--- src/rtl/sha2_add_pkg.sv ---
// Shared widths and carry-save tree sizing for the SHA-2 multi-operand adder.
package sha2_add_pkg;

    localparam int WORD_W       = 64;
    localparam int LANE_W       = 32;
    localparam int MAX_OPERANDS = 8;

    // Rows left after one 3:2 level: each full triple becomes two rows, leftovers pass through.
    function automatic int csa_next_rows(input int rows);
        return (rows / 3) * 2 + (rows % 3);
    endfunction

    // Number of 3:2 levels needed to bring num_operands rows down to two (4 for 8 operands).
    function automatic int csa_levels(input int num_operands);
        int rows;
        int levels;
        rows   = num_operands;
        levels = 0;
        for (int i = 0; i < MAX_OPERANDS; i++) begin
            if (rows > 2) begin
                rows   = csa_next_rows(rows);
                levels = levels + 1;
            end
        end
        return levels;
    endfunction

endpackage

--- src/rtl/csa_tree_mod.sv ---
// Combinational carry-save tree: reduces NUM_OPERANDS words to a sum/carry pair.
// Every compressor drops the carry out of the top bit (modulo 2^WORD_W) and, in
// dual-lane mode, also drops the carry that would cross from the low lane into
// bit LANE_W, so each 32-bit lane reduces independently.
module csa_tree_mod #(
    parameter int NUM_OPERANDS = 5,
    parameter int WORD_W       = sha2_add_pkg::WORD_W
) (
    input  logic                           mode64_i,
    input  logic [WORD_W*NUM_OPERANDS-1:0] ops_i,
    output logic [WORD_W-1:0]              s_o,
    output logic [WORD_W-1:0]              c_o
);
    import sha2_add_pkg::*;

    localparam int LEVELS = csa_levels(NUM_OPERANDS);

    // Lane-aware 3:2 compressor.
    function automatic void compress_3_2(
        input  logic [WORD_W-1:0] a,
        input  logic [WORD_W-1:0] b,
        input  logic [WORD_W-1:0] c,
        input  logic              mode64,
        output logic [WORD_W-1:0] sum,
        output logic [WORD_W-1:0] carry
    );
        sum   = a ^ b ^ c;
        carry = ((a & b) | (a & c) | (b & c)) << 1;
        if (!mode64) begin
            carry[LANE_W] = 1'b0;
        end
    endfunction

    // Level-by-level reduction; row counts per level are fixed by NUM_OPERANDS,
    // so the loops unroll into a static tree.
    // NOTE: every variable here is fully assigned before it is read on each
    // evaluation, so the block stays purely combinational with no latches.
    always_comb begin
        logic [WORD_W-1:0] rows [NUM_OPERANDS];
        logic [WORD_W-1:0] nxt  [NUM_OPERANDS];
        int                n_rows;
        int                n_groups;

        n_rows   = NUM_OPERANDS;
        n_groups = 0;
        for (int k = 0; k < NUM_OPERANDS; k++) begin
            rows[k] = ops_i[k*WORD_W +: WORD_W];
            nxt[k]  = '0;
        end

        for (int lvl = 0; lvl < LEVELS; lvl++) begin
            n_groups = n_rows / 3;
            for (int k = 0; k < NUM_OPERANDS; k++) begin
                nxt[k] = '0;
            end
            for (int g = 0; g < NUM_OPERANDS / 3; g++) begin
                if (g < n_groups) begin
                    compress_3_2(rows[3*g], rows[3*g+1], rows[3*g+2], mode64_i,
                                 nxt[2*g], nxt[2*g+1]);
                end
            end
            // Leftover rows (fewer than three) pass straight to the next level.
            for (int k = 0; k < NUM_OPERANDS; k++) begin
                if (k >= 3 * n_groups && k < n_rows) begin
                    nxt[k - n_groups] = rows[k];
                end
            end
            n_rows = 2 * n_groups + (n_rows % 3);
            rows   = nxt;
        end

        s_o = rows[0];
        c_o = rows[1];
    end

endmodule

--- src/rtl/add_multi_operand_pipe.sv ---
// Three-stage multi-operand modular adder for the SHA-2 datapath.
// S1 compresses the operands with a carry-save tree, S2 adds the low 32 bits,
// S3 adds the high 32 bits plus the (mode-gated) low-lane carry. A single
// advance enable stalls the whole pipe when the output is held; bubbles stay
// in place. Legal NUM_OPERANDS range is 2..8.
module add_multi_operand_pipe
    import sha2_add_pkg::*;
#(
    parameter int NUM_OPERANDS = 5,
    parameter int USER_W       = 8
) (
    input  logic                           clk,
    input  logic                           rst,
    input  logic                           in_valid,
    output logic                           in_ready,
    input  logic                           in_mode64,
    input  logic [WORD_W*NUM_OPERANDS-1:0] in_ops,
    input  logic [USER_W-1:0]              in_user,
    output logic                           out_valid,
    input  logic                           out_ready,
    output logic [WORD_W-1:0]              out_sum,
    output logic                           out_mode64,
    output logic [USER_W-1:0]              out_user
);

    logic en;

    // Stage 1 registers: carry-save pair plus transaction tags.
    logic              v1_q;
    logic [WORD_W-1:0] s1_s_q, s1_c_q;
    logic [WORD_W-1:0] s1_s_d, s1_c_d;
    logic              s1_mode_q;
    logic [USER_W-1:0] s1_user_q;

    // Stage 2 registers: finished low lane, gated carry, untouched high halves.
    logic              v2_q;
    logic [LANE_W-1:0] s2_lo_q, s2_lo_d;
    logic              s2_c32_q, s2_c32_d;
    logic [LANE_W-1:0] s2_shi_q, s2_chi_q;
    logic              s2_mode_q;
    logic [USER_W-1:0] s2_user_q;

    // Stage 3 registers drive the outputs directly.
    logic              v3_q;
    logic [LANE_W-1:0] s3_hi_d;
    logic [WORD_W-1:0] out_sum_q;
    logic              out_mode_q;
    logic [USER_W-1:0] out_user_q;

    assign en         = !v3_q || out_ready;
    assign in_ready   = en;
    assign out_valid  = v3_q;
    assign out_sum    = out_sum_q;
    assign out_mode64 = out_mode_q;
    assign out_user   = out_user_q;

    csa_tree_mod #(
        .NUM_OPERANDS (NUM_OPERANDS),
        .WORD_W       (WORD_W)
    ) u_csa_tree (
        .mode64_i (in_mode64),
        .ops_i    (in_ops),
        .s_o      (s1_s_d),
        .c_o      (s1_c_d)
    );

    // Low-lane add and high-lane add; the low carry only crosses in 64-bit mode.
    always_comb begin
        logic [LANE_W:0] lo_sum;
        lo_sum   = {1'b0, s1_s_q[LANE_W-1:0]} + {1'b0, s1_c_q[LANE_W-1:0]};
        s2_lo_d  = lo_sum[LANE_W-1:0];
        s2_c32_d = lo_sum[LANE_W] & s1_mode_q;
        s3_hi_d  = s2_shi_q + s2_chi_q + {{(LANE_W-1){1'b0}}, s2_c32_q};
    end

    // Stage 1: capture the compressed operands whenever the pipe advances.
    // NOTE: sequential state is written with non-blocking assignments so every
    // stage samples the previous stage's value from before the clock edge.
    always_ff @(posedge clk or negedge rst) begin
        if (!rst) begin
            v1_q      <= 1'b0;
            s1_s_q    <= '0;
            s1_c_q    <= '0;
            s1_mode_q <= 1'b0;
            s1_user_q <= '0;
        end else if (en) begin
            v1_q      <= in_valid;
            s1_s_q    <= s1_s_d;
            s1_c_q    <= s1_c_d;
            s1_mode_q <= in_mode64;
            s1_user_q <= in_user;
        end
    end

    // Stage 2: low 32-bit carry-propagate add.
    // NOTE: data flops are reset along with the valid bits so the outputs and
    // internal state are deterministic right after reset, not just the valids.
    always_ff @(posedge clk or negedge rst) begin
        if (!rst) begin
            v2_q      <= 1'b0;
            s2_lo_q   <= '0;
            s2_c32_q  <= 1'b0;
            s2_shi_q  <= '0;
            s2_chi_q  <= '0;
            s2_mode_q <= 1'b0;
            s2_user_q <= '0;
        end else if (en) begin
            v2_q      <= v1_q;
            s2_lo_q   <= s2_lo_d;
            s2_c32_q  <= s2_c32_d;
            s2_shi_q  <= s1_s_q[WORD_W-1:LANE_W];
            s2_chi_q  <= s1_c_q[WORD_W-1:LANE_W];
            s2_mode_q <= s1_mode_q;
            s2_user_q <= s1_user_q;
        end
    end

    // Stage 3: high 32-bit add and output register.
    always_ff @(posedge clk or negedge rst) begin
        if (!rst) begin
            v3_q       <= 1'b0;
            out_sum_q  <= '0;
            out_mode_q <= 1'b0;
            out_user_q <= '0;
        end else if (en) begin
            v3_q       <= v2_q;
            out_sum_q  <= {s3_hi_d, s2_lo_q};
            out_mode_q <= s2_mode_q;
            out_user_q <= s2_user_q;
        end
    end

endmodule

--- config.mk ---
export PLATFORM = asap7
export DESIGN_NAME = add_multi_operand_pipe
export DESIGN_NICKNAME = d
export VERILOG_FILES = /design/src/rtl/sha2_add_pkg.sv /design/src/rtl/csa_tree_mod.sv /design/src/rtl/add_multi_operand_pipe.sv
export SDC_FILE = /design/constraint.sdc
export NUM_CORES = 1
export LEC_CHECK = 0
export ABC_AREA = 1
export BUFFER_PORTS_ARGS = -buffer_cell BUFx2_ASAP7_75t_R
export CAP_MARGIN = 5
export CORE_MARGIN = 1
export CORE_UTILIZATION = 55
export CORNER = BC
export CTS_CLUSTER_SIZE = 25
export DETAILED_ROUTE_END_ITERATION = 10
export PLACE_DENSITY_LB_ADDON = 0.05
export SETUP_SLACK_MARGIN = 20.0
export SYNTH_ARGS = -nofsm -noshare
export SYNTH_HDL_FRONTEND = slang
export SYNTH_SLANG_ARGS = --single-unit
export TNS_END_PERCENT = 100
--- constraint.sdc ---
# times in ps, capacitances in fF
create_clock -name clk -period 445 [get_ports clk]
set_input_delay 44.5 -clock clk [delete_from_list [all_inputs] [get_ports clk]]
set_output_delay 44.5 -clock clk [all_outputs]
set_load 1 [all_outputs]
== Word level (Yosys, flattened, before mapping) ==
Cells that the tools add are included.
Word-level totals
  logic and storage cells: 46
  output and inout port bits: 75
  bits in registers: 318
  bits in writable memories: 0
  memories kept: 0
  bits in latches: 0
  bits of input ports: 333
  memory bits (read-only): 0
Operators by class
  $mul: 0
  magnitude comparators: 0
  multiplexer cells: 3
  bitwise operators: 22
  reductions and logical operators: 2
  divide/modulo/power cells: 0
  shifts and indexed selects: 0
  add/sub/neg operators: 3
  equal/unequal tests: 0
Operators by type and width (count)
  bitwise AND 63 bit: 9
  XOR 64 bit: 6
  OR 63 bit: 6
  adder 32 x 32 -> 33 bit: 1
  adder 32 x 1 -> 32 bit: 1
  adder 32 bit: 1
  two-way mux 1 bit: 3
  bitwise AND 1 bit: 1
  logical NOT 1 bit: 1
  logical OR 1 bit: 1

== Logic depth before layout (Yosys ltp) ==
Gate-level depths: netlist of the first run.
  depth after elaboration: 12
  gate-level depth with buffers: 13

== Cells and area by module ==
A second synthesis of the first run with hierarchy kept.
Unflattened totals
  cell total of the unflattened synthesis: 2747
  area total of the unflattened synthesis: 343.272 um^2
By module, submodules not included
  add_multi_operand_pipe: area an instance 279.499 um^2, times used 1, cells each 2038
  csa_tree_mod: area an instance 63.773 um^2, times used 1, cells each 709

== Worst setup path after synthesis of the first run ==
No wires, ideal clock.
  path type: register to register
  start point: reg s2_shi_q[0]
  end point: reg out_sum_q[60] (netlist: out_sum[60])
  setup slack: 187.2 ps
  required time: 429.6 ps
  clock period less this slack: 257.8 ps
  cell stages (with the launch flop): 13
  arrival: 242.4 ps
  path through: DFFASRHQNx1 > INVx1 > FAx1 > INVx1 > FAx1 > INVx1 > NAND2x1 > AOI21x1 > NAND3x1 > AOI21x1 > OAI21x1 > XOR2x1 > OAI21x1
Between the ends
  longest elaborated chain between the ends: 2
Ends and longest elaborated chain
  from (decl): RTL line add_multi_operand_pipe.sv:39  | logic [LANE_W-1:0] s2_shi_q, s2_chi_q;
  from (signal assigned): RTL line add_multi_operand_pipe.sv:111  | s2_shi_q <= s1_s_q[WORD_W-1:LANE_W];
  adder 32 bit: RTL line add_multi_operand_pipe.sv:73  | s3_hi_d = s2_shi_q + s2_chi_q + {{(LANE_W-1){1'b0}}, s2_c32_q};
  adder 32 x 1 -> 32 bit: RTL line add_multi_operand_pipe.sv:73
  to (signal assigned): RTL line add_multi_operand_pipe.sv:127  | out_sum_q <= {s3_hi_d, s2_lo_q};
  to (decl): RTL line add_multi_operand_pipe.sv:46  | logic [WORD_W-1:0] out_sum_q;
Every way passes these cells.
A chain may end at the register's enable or synchronous reset.

== Worst setup path after layout of the first run ==
  start point: reg v3_q (netlist: out_valid)
  end point: reg out_sum_q[46] (netlist: out_sum[46])
Between the ends
  longest elaborated chain between the ends: 2
Ends and longest elaborated chain
  from (decl): RTL line add_multi_operand_pipe.sv:44  | logic v3_q;
  from (signal assigned): RTL line add_multi_operand_pipe.sv:126  | v3_q <= v2_q;
  logical NOT 1 bit: RTL line add_multi_operand_pipe.sv:50  | assign en = !v3_q || out_ready;
  logical OR 1 bit: RTL line add_multi_operand_pipe.sv:50
Every way passes these cells.

==> results of run 1 <==
-- cells by family after synthesis --
logic type | synth area share [%]
buffers and inverters | 10.4
AO/OA/AOI/OAI | 21.0
AND/OR/NAND/NOR | 15.2
flip-flops | 35.9
adder cells (fa/ha/maj) | 11.8
XOR/XNOR | 5.75
other | 0.0130
-- timing repair --
item | in CTS | in global routing
endpoints found under the setup margin | 0 | 0
endpoints found under the hold margin | 48 | 0
gates resized for setup | 0 | 0
hold buffers | 23 | 0
-- worst max-delay path: stages (launching register included) --
cell         delay [ps]
DFFASRHQNx1          52
NOR2x2               20
BUFx6f               27
AND2x2               61
AO21x1               17
-- cell usage in the layout (no fill, tap or decap), drive strengths merged --
cell       Yosys  final
OAI21        260    260
FA           188    188
NOR3          12     12
BUF           92    476
NOR2         298    298
DFFASRHQN    318    318
XOR2          74     74
XNOR2         45     45
AND3           1      1
NAND2        174    174
AOI211         3      3
OR2           15     15
INV          623    628
CKINVDC        0      2
AO32           1      1
OAI22          4      4
MAJ           10     10
NAND3          8      8
AOI21        100    100
OA211          1      1
OA21          12     12
AO21         295    295
TIEHI          1    318
AND2          40     40
-- path summary, 6_finish.rpt --
kind	startpoint	to	slack [ps]	cells past startpoint
setup / recovery	out_valid	out_sum[46]	145	4
max in group asynchronous	rst	s2_shi_q[15]	364	3
hold reg to reg	s1_c_q[55]	s1_c_q[55]	38	1
hold / removal	in_ops[266]	s1_s_q[10]	4	4
min in group asynchronous	rst	out_sum[4]	7	3
setup reg to reg	out_valid	out_sum[46]	145	4
-- sequential cells by signal, indices dropped and copies added (netlist names) --
name,count
s2_mode_q,1
s1_user_q,8
s2_shi_q,32
out_user,8
out_mode64,1
s2_chi_q,32
v2_q,1
s1_c_q,63
s1_s_q,64
out_valid,1
v1_q,1
s2_lo_q,32
s2_c32_q,1
s1_mode_q,1
s2_user_q,8
out_sum,64
-- stage by stage --
stage          utilization [%]  hold slack (ps)  instance area (µm²)  setup WS [ps]
2_1_floorplan                -             27.6                  350            187
3_3_place_gp              62.7             37.9                  380            175
3_5_place_dp              62.7             38.3                  380            167
4_1_cts                   64.2            0.261                  389            146
5_1_grt                   64.2             1.32                  389            140
6_report                  64.2             3.54                  389            145
-- power groups by stage --
stage,Combinational [mW],Clock [mW],Sequential (mW)
2_1_floorplan,4.27,0,2.22
3_3_place_gp,4.85,0,2.30
3_5_place_dp,4.89,0,2.31
4_1_cts,4.91,0.838,2.29
5_1_grt,5.14,0.866,2.32
6_report,4.91,0.832,2.28
-- routing by layer --
metal,GRT usage [%],wire length [µm],vias to the layer above
M1,-,-,8426
M2,32.6,2810,12800
M3,22.8,3180,1548
M4,3.77,995,207
M5,2.04,199,0
M6,0,0,0
M7,0,0,-
-- final cells by class --
cell class / instances / area (µm²) / area share (%)
clock buffer: 24 / 6.66 / 1.71
clock inverter: 7 / 1.12 / 0.288
inverter: 623 / 27.5 / 7.06
multi-input combinational: 1541 / 180 / 46.3
sequential: 318 / 121 / 31.0
tap: 182 / 5.31 / 1.36
tie: 318 / 13.9 / 3.57
timing repair buffer: 452 / 34.0 / 8.73
==> impl_metrics.json, run 1 <==
{
  "drive_above_1_share_pct": 21.6,
  "hp-class": "in -> reg",
  "synth_common_cells": "INVx1, DFFASRHQNx1, AO21x1",
  "max_freq_ghz": 3.33,
  "rsz0062_at_grt": "false",
  "die-area_um2": 713,
  "drc": 0,
  "slew_headroom_pct": -14.2,
  "ios": 408,
  "diodes": 0,
  "synth_cells": 2575,
  "wl_per_cell_um": 2.07,
  "ir_worst_vdd_v": 0.00552,
  "synth_top_area_cell": "DFFASRHQNx1",
  "final_cells": 3465,
  "drt-initial-drc-count": 577,
  "ys.flop_type": "DFFASRHQNx1",
  "avgSynthCellArea_um2": 0.130,
  "area_delta_synth_final_pct": 16.0,
  "cts_buffers": 18,
  "clock_latency_ps": 72,
  "wl_mm": 7.19,
  "violations": "max-slew violations",
  "worstPathRequired_ps": 505,
  "fin_crit_ps": 300,
  "period_share_pct": 67.4,
  "row_count": 91,
  "htree_levels": 1,
  "overflow": 0,
  "grt_pass1_vias": 22500,
  "synth-seq-cells": 318,
  "clock_path_buffers": 3,
  "status": "complete, but fails checks",
  "power_switching_share_pct": 45.9,
  "maxSlewViolCount": 45,
  "vias": 23000,
  "start_kind": "register",
  "globalplace.congestion": 0.593,
  "critPathMaxFanout": 114,
  "clk_pin_slew_ps": 17,
  "netlist_area_um2": 336,
  "criticalPathCategory": "reg -> reg",
  "portBuffers": 407,
  "pwr-share-clk_pct": 10.4,
  "dp.cells": 3411,
  "tightest_slew_ps": 366,
  "leakagePower_nw": 191,
  "track_usage_pct": 12.3,
  "dpl.hpwl_mm": 5.88,
  "power_mw": 8.03,
  "fin_skew_ps": 8.82,
  "critPathCaptureType": "register",
  "drv_cap": 0,
  "setup_viol": 0,
  "core_um2": 606,
  "grt_max_degree": 115,
  "seqPwrFrac_pct": 28.5,
  "synth_area_leaders": "DFFASRHQNx1, FAx1, OAI21x1",
  "clockRootBuffer": "BUFx8",
  "tns_ps": 0,
  "cp.arrival_ps": 360,
  "final_hold_viol_count": 0,
  "p_switching_mw": 3.69,
  "internal_power_mw": 4.34,
  "start_util_pct": 55.4,
  "clock_sinks": 318,
  "async_reset_ff_share_pct": 100,
  "drtPass1Iterations": 4,
  "cts_tree": "done",
  "power_density_nw_per_um2": 20600,
  "comb_power_share_pct": 61.2,
  "ant_nets": 0,
  "synth_cell_type_count": 34,
  "fill_cells": 3279,
  "grt_first_pass_wirelength_mm": 11.5,
  "die_y_um": 26.7,
  "postCtsSetupBuffers": 0,
  "synth_most_common_cell": "INVx1",
  "fp.dieW_um": 26.7,
  "ys_warn_count": 1,
  "vias_per_cell": 6.63,
  "synth_top_area_share_pct": 35.9,
  "nNetsFinal": 3793,
  "ys_seq_area_share_pct": 35.9
}
Power figures use the tool's default switching activity.
==> run 2: changes to the inputs <==
--- a/config.mk
+++ b/config.mk
@@ -5,7 +5,7 @@
 export SDC_FILE = /design/constraint.sdc
 export NUM_CORES = 1
 export LEC_CHECK = 0
-export ABC_AREA = 1
+export ABC_AREA = 0
 export BUFFER_PORTS_ARGS = -buffer_cell BUFx2_ASAP7_75t_R
 export CAP_MARGIN = 5
 export CORE_MARGIN = 1
==> constraint.sdc (replaced) <==
# times in ps, capacitances in fF
create_clock -name clk -period 310 [get_ports clk]
set_input_delay 31 -clock clk [delete_from_list [all_inputs] [get_ports clk]]
set_output_delay 31 -clock clk [all_outputs]
set_load 1 [all_outputs]
==> run 2 against run 1 <==
  * The run now ends clean
  * Total power rose by 34%
  * Via count fell by 6.1%
  * Critical path depth rose by 8
  * Synthesized cell count fell by 11%
  * Final cell count fell by 4.3%
  * Global-route usage fell by 0.86 points
  * Count of clock-buffer cells in the layout rose by 2
  * Fmax rose by 0.19%
  * Synthesized area fell by 5.2%
  * Critical path type unchanged
==> impl_metrics.json, run 2 <==
{
  "status": "finished clean",
  "max_freq_ghz": 3.34,
  "drive_above_1_share_pct": 39.1,
  "drt-initial-drc-count": 515,
  "final_hold_viol_count": 0,
  "worst-r2r-setup-slack_ps": 11,
  "tns_ps": 0,
  "rsz0062_at_grt": "true",
  "die_y_um": 26.1,
  "vias_per_cell": 6.51,
  "dpl.hpwl_mm": 5.05,
  "fin_skew_ps": 6.51,
  "internal_power_mw": 6.63,
  "core_um2": 570,
  "p_switching_mw": 4.13,
  "pwr-share-clk_pct": 11.0,
  "synth_top_area_cell": "DFFASRHQNx1",
  "start_kind": "register",
  "area_delta_synth_final_pct": 20.1,
  "cp.arrival_ps": 351,
  "async_reset_ff_share_pct": 100,
  "synth_top_area_share_pct": 37.9,
  "reg2reg_depth": 12,
  "ys.flop_type": "DFFASRHQNx1",
  "overflow": 0,
  "drc": 0,
  "grt_pass1_vias": 21300,
  "power_switching_share_pct": 38.4,
  "comb_power_share_pct": 58.1,
  "maxSlewViolCount": 0,
  "ys_seq_area_share_pct": 37.9,
  "final_common_cell": "BUFx2",
  "critPathCaptureType": "register",
  "period_share_pct": 96.6,
  "fp.dieW_um": 26.1,
  "fill_cells": 3056,
  "ys_warn_count": 1,
  "nNetsFinal": 3650,
  "synth_cells": 2295,
  "m3_length_mm": 3.24,
  "ir_worst_vdd_v": 0.00823,
  "power_density_nw_per_um2": 28200,
  "drtPass1Iterations": 4,
  "slew_headroom_pct": 40.4,
  "portBuffers": 407,
  "register_area_um2": 121,
  "seqPwrFrac_pct": 30.9,
  "ios": 408,
  "avgSynthCellArea_um2": 0.139,
  "tightest_slew_ps": 191,
  "ant_nets": 0,
  "fin_util_pct": 67.1,
  "netlist_area_um2": 318,
  "crit_end": "out_sum[54]",
  "synth_cell_type_count": 43,
  "drt-m2-wl_mm": 2.26,
  "clock_path_buffers": 3,
  "track_usage_pct": 11.5,
  "critPathMaxFanout": 4,
  "r2r-start": "s2_c32_q",
  "synth_area_leaders": "DFFASRHQNx1, FAx1, AOI21x1",
  "synth_common_cells": "INVx1, DFFASRHQNx1, AND2x2",
  "synth_most_common_cell": "INVx1",
  "clock_latency_ps": 69,
  "drv_cap": 0,
  "cts_buffers": 18,
  "rr_endpoint": "out_sum[54]",
  "power_mw": 10.8,
  "vias": 21600,
  "globalplace.congestion": 0.597,
  "start_util_pct": 55.9,
  "grt_max_degree": 70,
  "synth-seq-cells": 318,
  "setup_viol": 0,
  "die-area_um2": 679,
  "worstPathRequired_ps": 361,
  "crit_chain": "INVx1 -> FAx1 -> INVx1 -> FAx1 -> MAJx2 -> MAJx2 -> OA21x2 -> OA21x2 -> OA211x2 -> OAI22x1 -> XNOR2x2 -> AO21x1",
  "criticalPathCategory": "reg -> reg",
  "hp-class": "in -> reg",
  "leakagePower_nw": 208,
  "cts_tree": "done",
  "multi_input_area_um2": 169,
  "crit_start": "s2_c32_q",
  "max_stage_delay_ps": 43,
  "grt_first_pass_wirelength_mm": 10.3,
  "clk_pin_slew_ps": 15,
  "crit_path_top_delay_cell": "DFFASRHQNx1",
  "diodes": 0,
  "clockRootBuffer": "BUFx8",
  "wl_mm": 6.36,
  "wl_per_cell_um": 1.92,
  "row_count": 88,
  "mostFrequentLayoutCells": "BUFx2, INVx1, DFFASRHQNx1, TIEHIx1, AND2x2",
  "clock_sinks": 318,
  "htree_levels": 1,
  "fin_crit_ps": 299,
  "wl_m4_um": 576
}
==> run 2: changes by cell type after synthesis, moves of 18 or more <==
| cell | before | now |
|---|---|---|
| AND2x2 | 39 | 231 |
| INVx1 | 613 | 494 |
| OAI21x1 | 260 | 14 |
| NOR2x1 | 286 | 58 |
| OA21x2 | 12 | 123 |
| OR3x1 | 0 | 26 |
| AOI21x1 | 100 | 186 |
| XNOR2x2 | 35 | 61 |
| MAJx2 | 10 | 53 |
| AND3x1 | 1 | 19 |
| AO21x1 | 292 | 77 |
==> run 2: power by group through the flow <==
stage          registers [mW]  logic (mW)  clock network, mW
4_1_cts                  3.33        6.21               1.20
3_3_place_gp             3.35        6.08                  0
6_report                 3.32        6.25               1.19
2_1_floorplan            3.17        5.49                  0
3_5_place_dp             3.36        6.13                  0
5_1_grt                  3.38        6.52               1.25
==> run 2: final cells by class <==
cell class / instances / area share [%]
multi-input combinational: 1389 / 44.2
sequential: 318 / 31.5
timing repair buffer: 590 / 11.6
inverter: 494 / 5.66
tie: 318 / 3.64
clock buffer: 26 / 1.79
tap: 176 / 1.34
clock inverter: 6 / 0.206
==> run 2: stage by stage <==
| stage | instances | cell area [µm²] | setup WS, ps | hold slack (ps) |
|---|---|---|---|---|
| finish | 3317 | 382 | 10.5 | 2.62 |
| global route | 3317 | 382 | 2.70 | 0.542 |
| CTS | 3306 | 381 | 11.5 | 0.398 |
| detailed placement | 3127 | 363 | 10.7 | 38.3 |
| global placement | 3127 | 363 | 12.5 | 38.1 |
| floorplan | 2612 | 332 | 24.9 | 14.1 |
==> run 2: cell families (layout without fill, tap and decap cells) <==
| family | Yosys count | in the layout | share of synthesized area [%] |
|---|---|---|---|
| xor gates and xnor gates | 138 | 138 | 7.00 |
| AOI/OAI and AO/OA | 466 | 466 | 16.6 |
| and+or+nand+nor | 544 | 544 | 15.2 |
| DFF | 318 | 318 | 37.9 |
| other | 1 | 318 | 0.0137 |
| adders and majority gates | 241 | 241 | 14.2 |
| buffers and inverters | 587 | 1116 | 9.02 |
==> run 2: worst min-delay path by stage <==
stage | start | end | slack, ps | depth (start not counted)
after floorplan | rst | out_mode64 | 14 | 0
after global placement | s1_s_q[54] | s2_shi_q[22] | 38 | 1
after detailed placement | s1_c_q[60] | s2_chi_q[28] | 38 | 1
after CTS | in_ops[271] | s1_s_q[15] | 0.4 | 4
after global routing | in_ops[294] | s1_s_q[38] | 0.5 | 4
final | in_ops[278] | s1_c_q[23] | 3 | 4
==> run 2: worst max-delay path, delay by kind of cell (launching register included) <==
family | cells | cell delay, ps
xor+xnor | 1 | 24
flops | 1 | 43
buf+inv | 2 | 27
compound gates | 5 | 103
fa+ha+maj | 4 | 82
==> run 2: per-layer routing <==
layer / GRT usage [%] / vias to the layer above / part of all wire (%)
M7: 0 / - / 0
M6: 0 / 0 / 0
M5: 2.87 / 0 / 4.3
M4: 2.30 / 275 / 9.1
M3: 24.1 / 1213 / 51
M2: 27.0 / 12100 / 36
M1: - / 7988 / -
==> run 2: timing repair <==
action,in CTS,in global routing
hold buffers,144,2
resized for setup,0,1
setup buffers,3,9
gates cloned,0,0
hold endpoints to repair,228,2
pin swaps,3,9
setup endpoints to repair,6,8
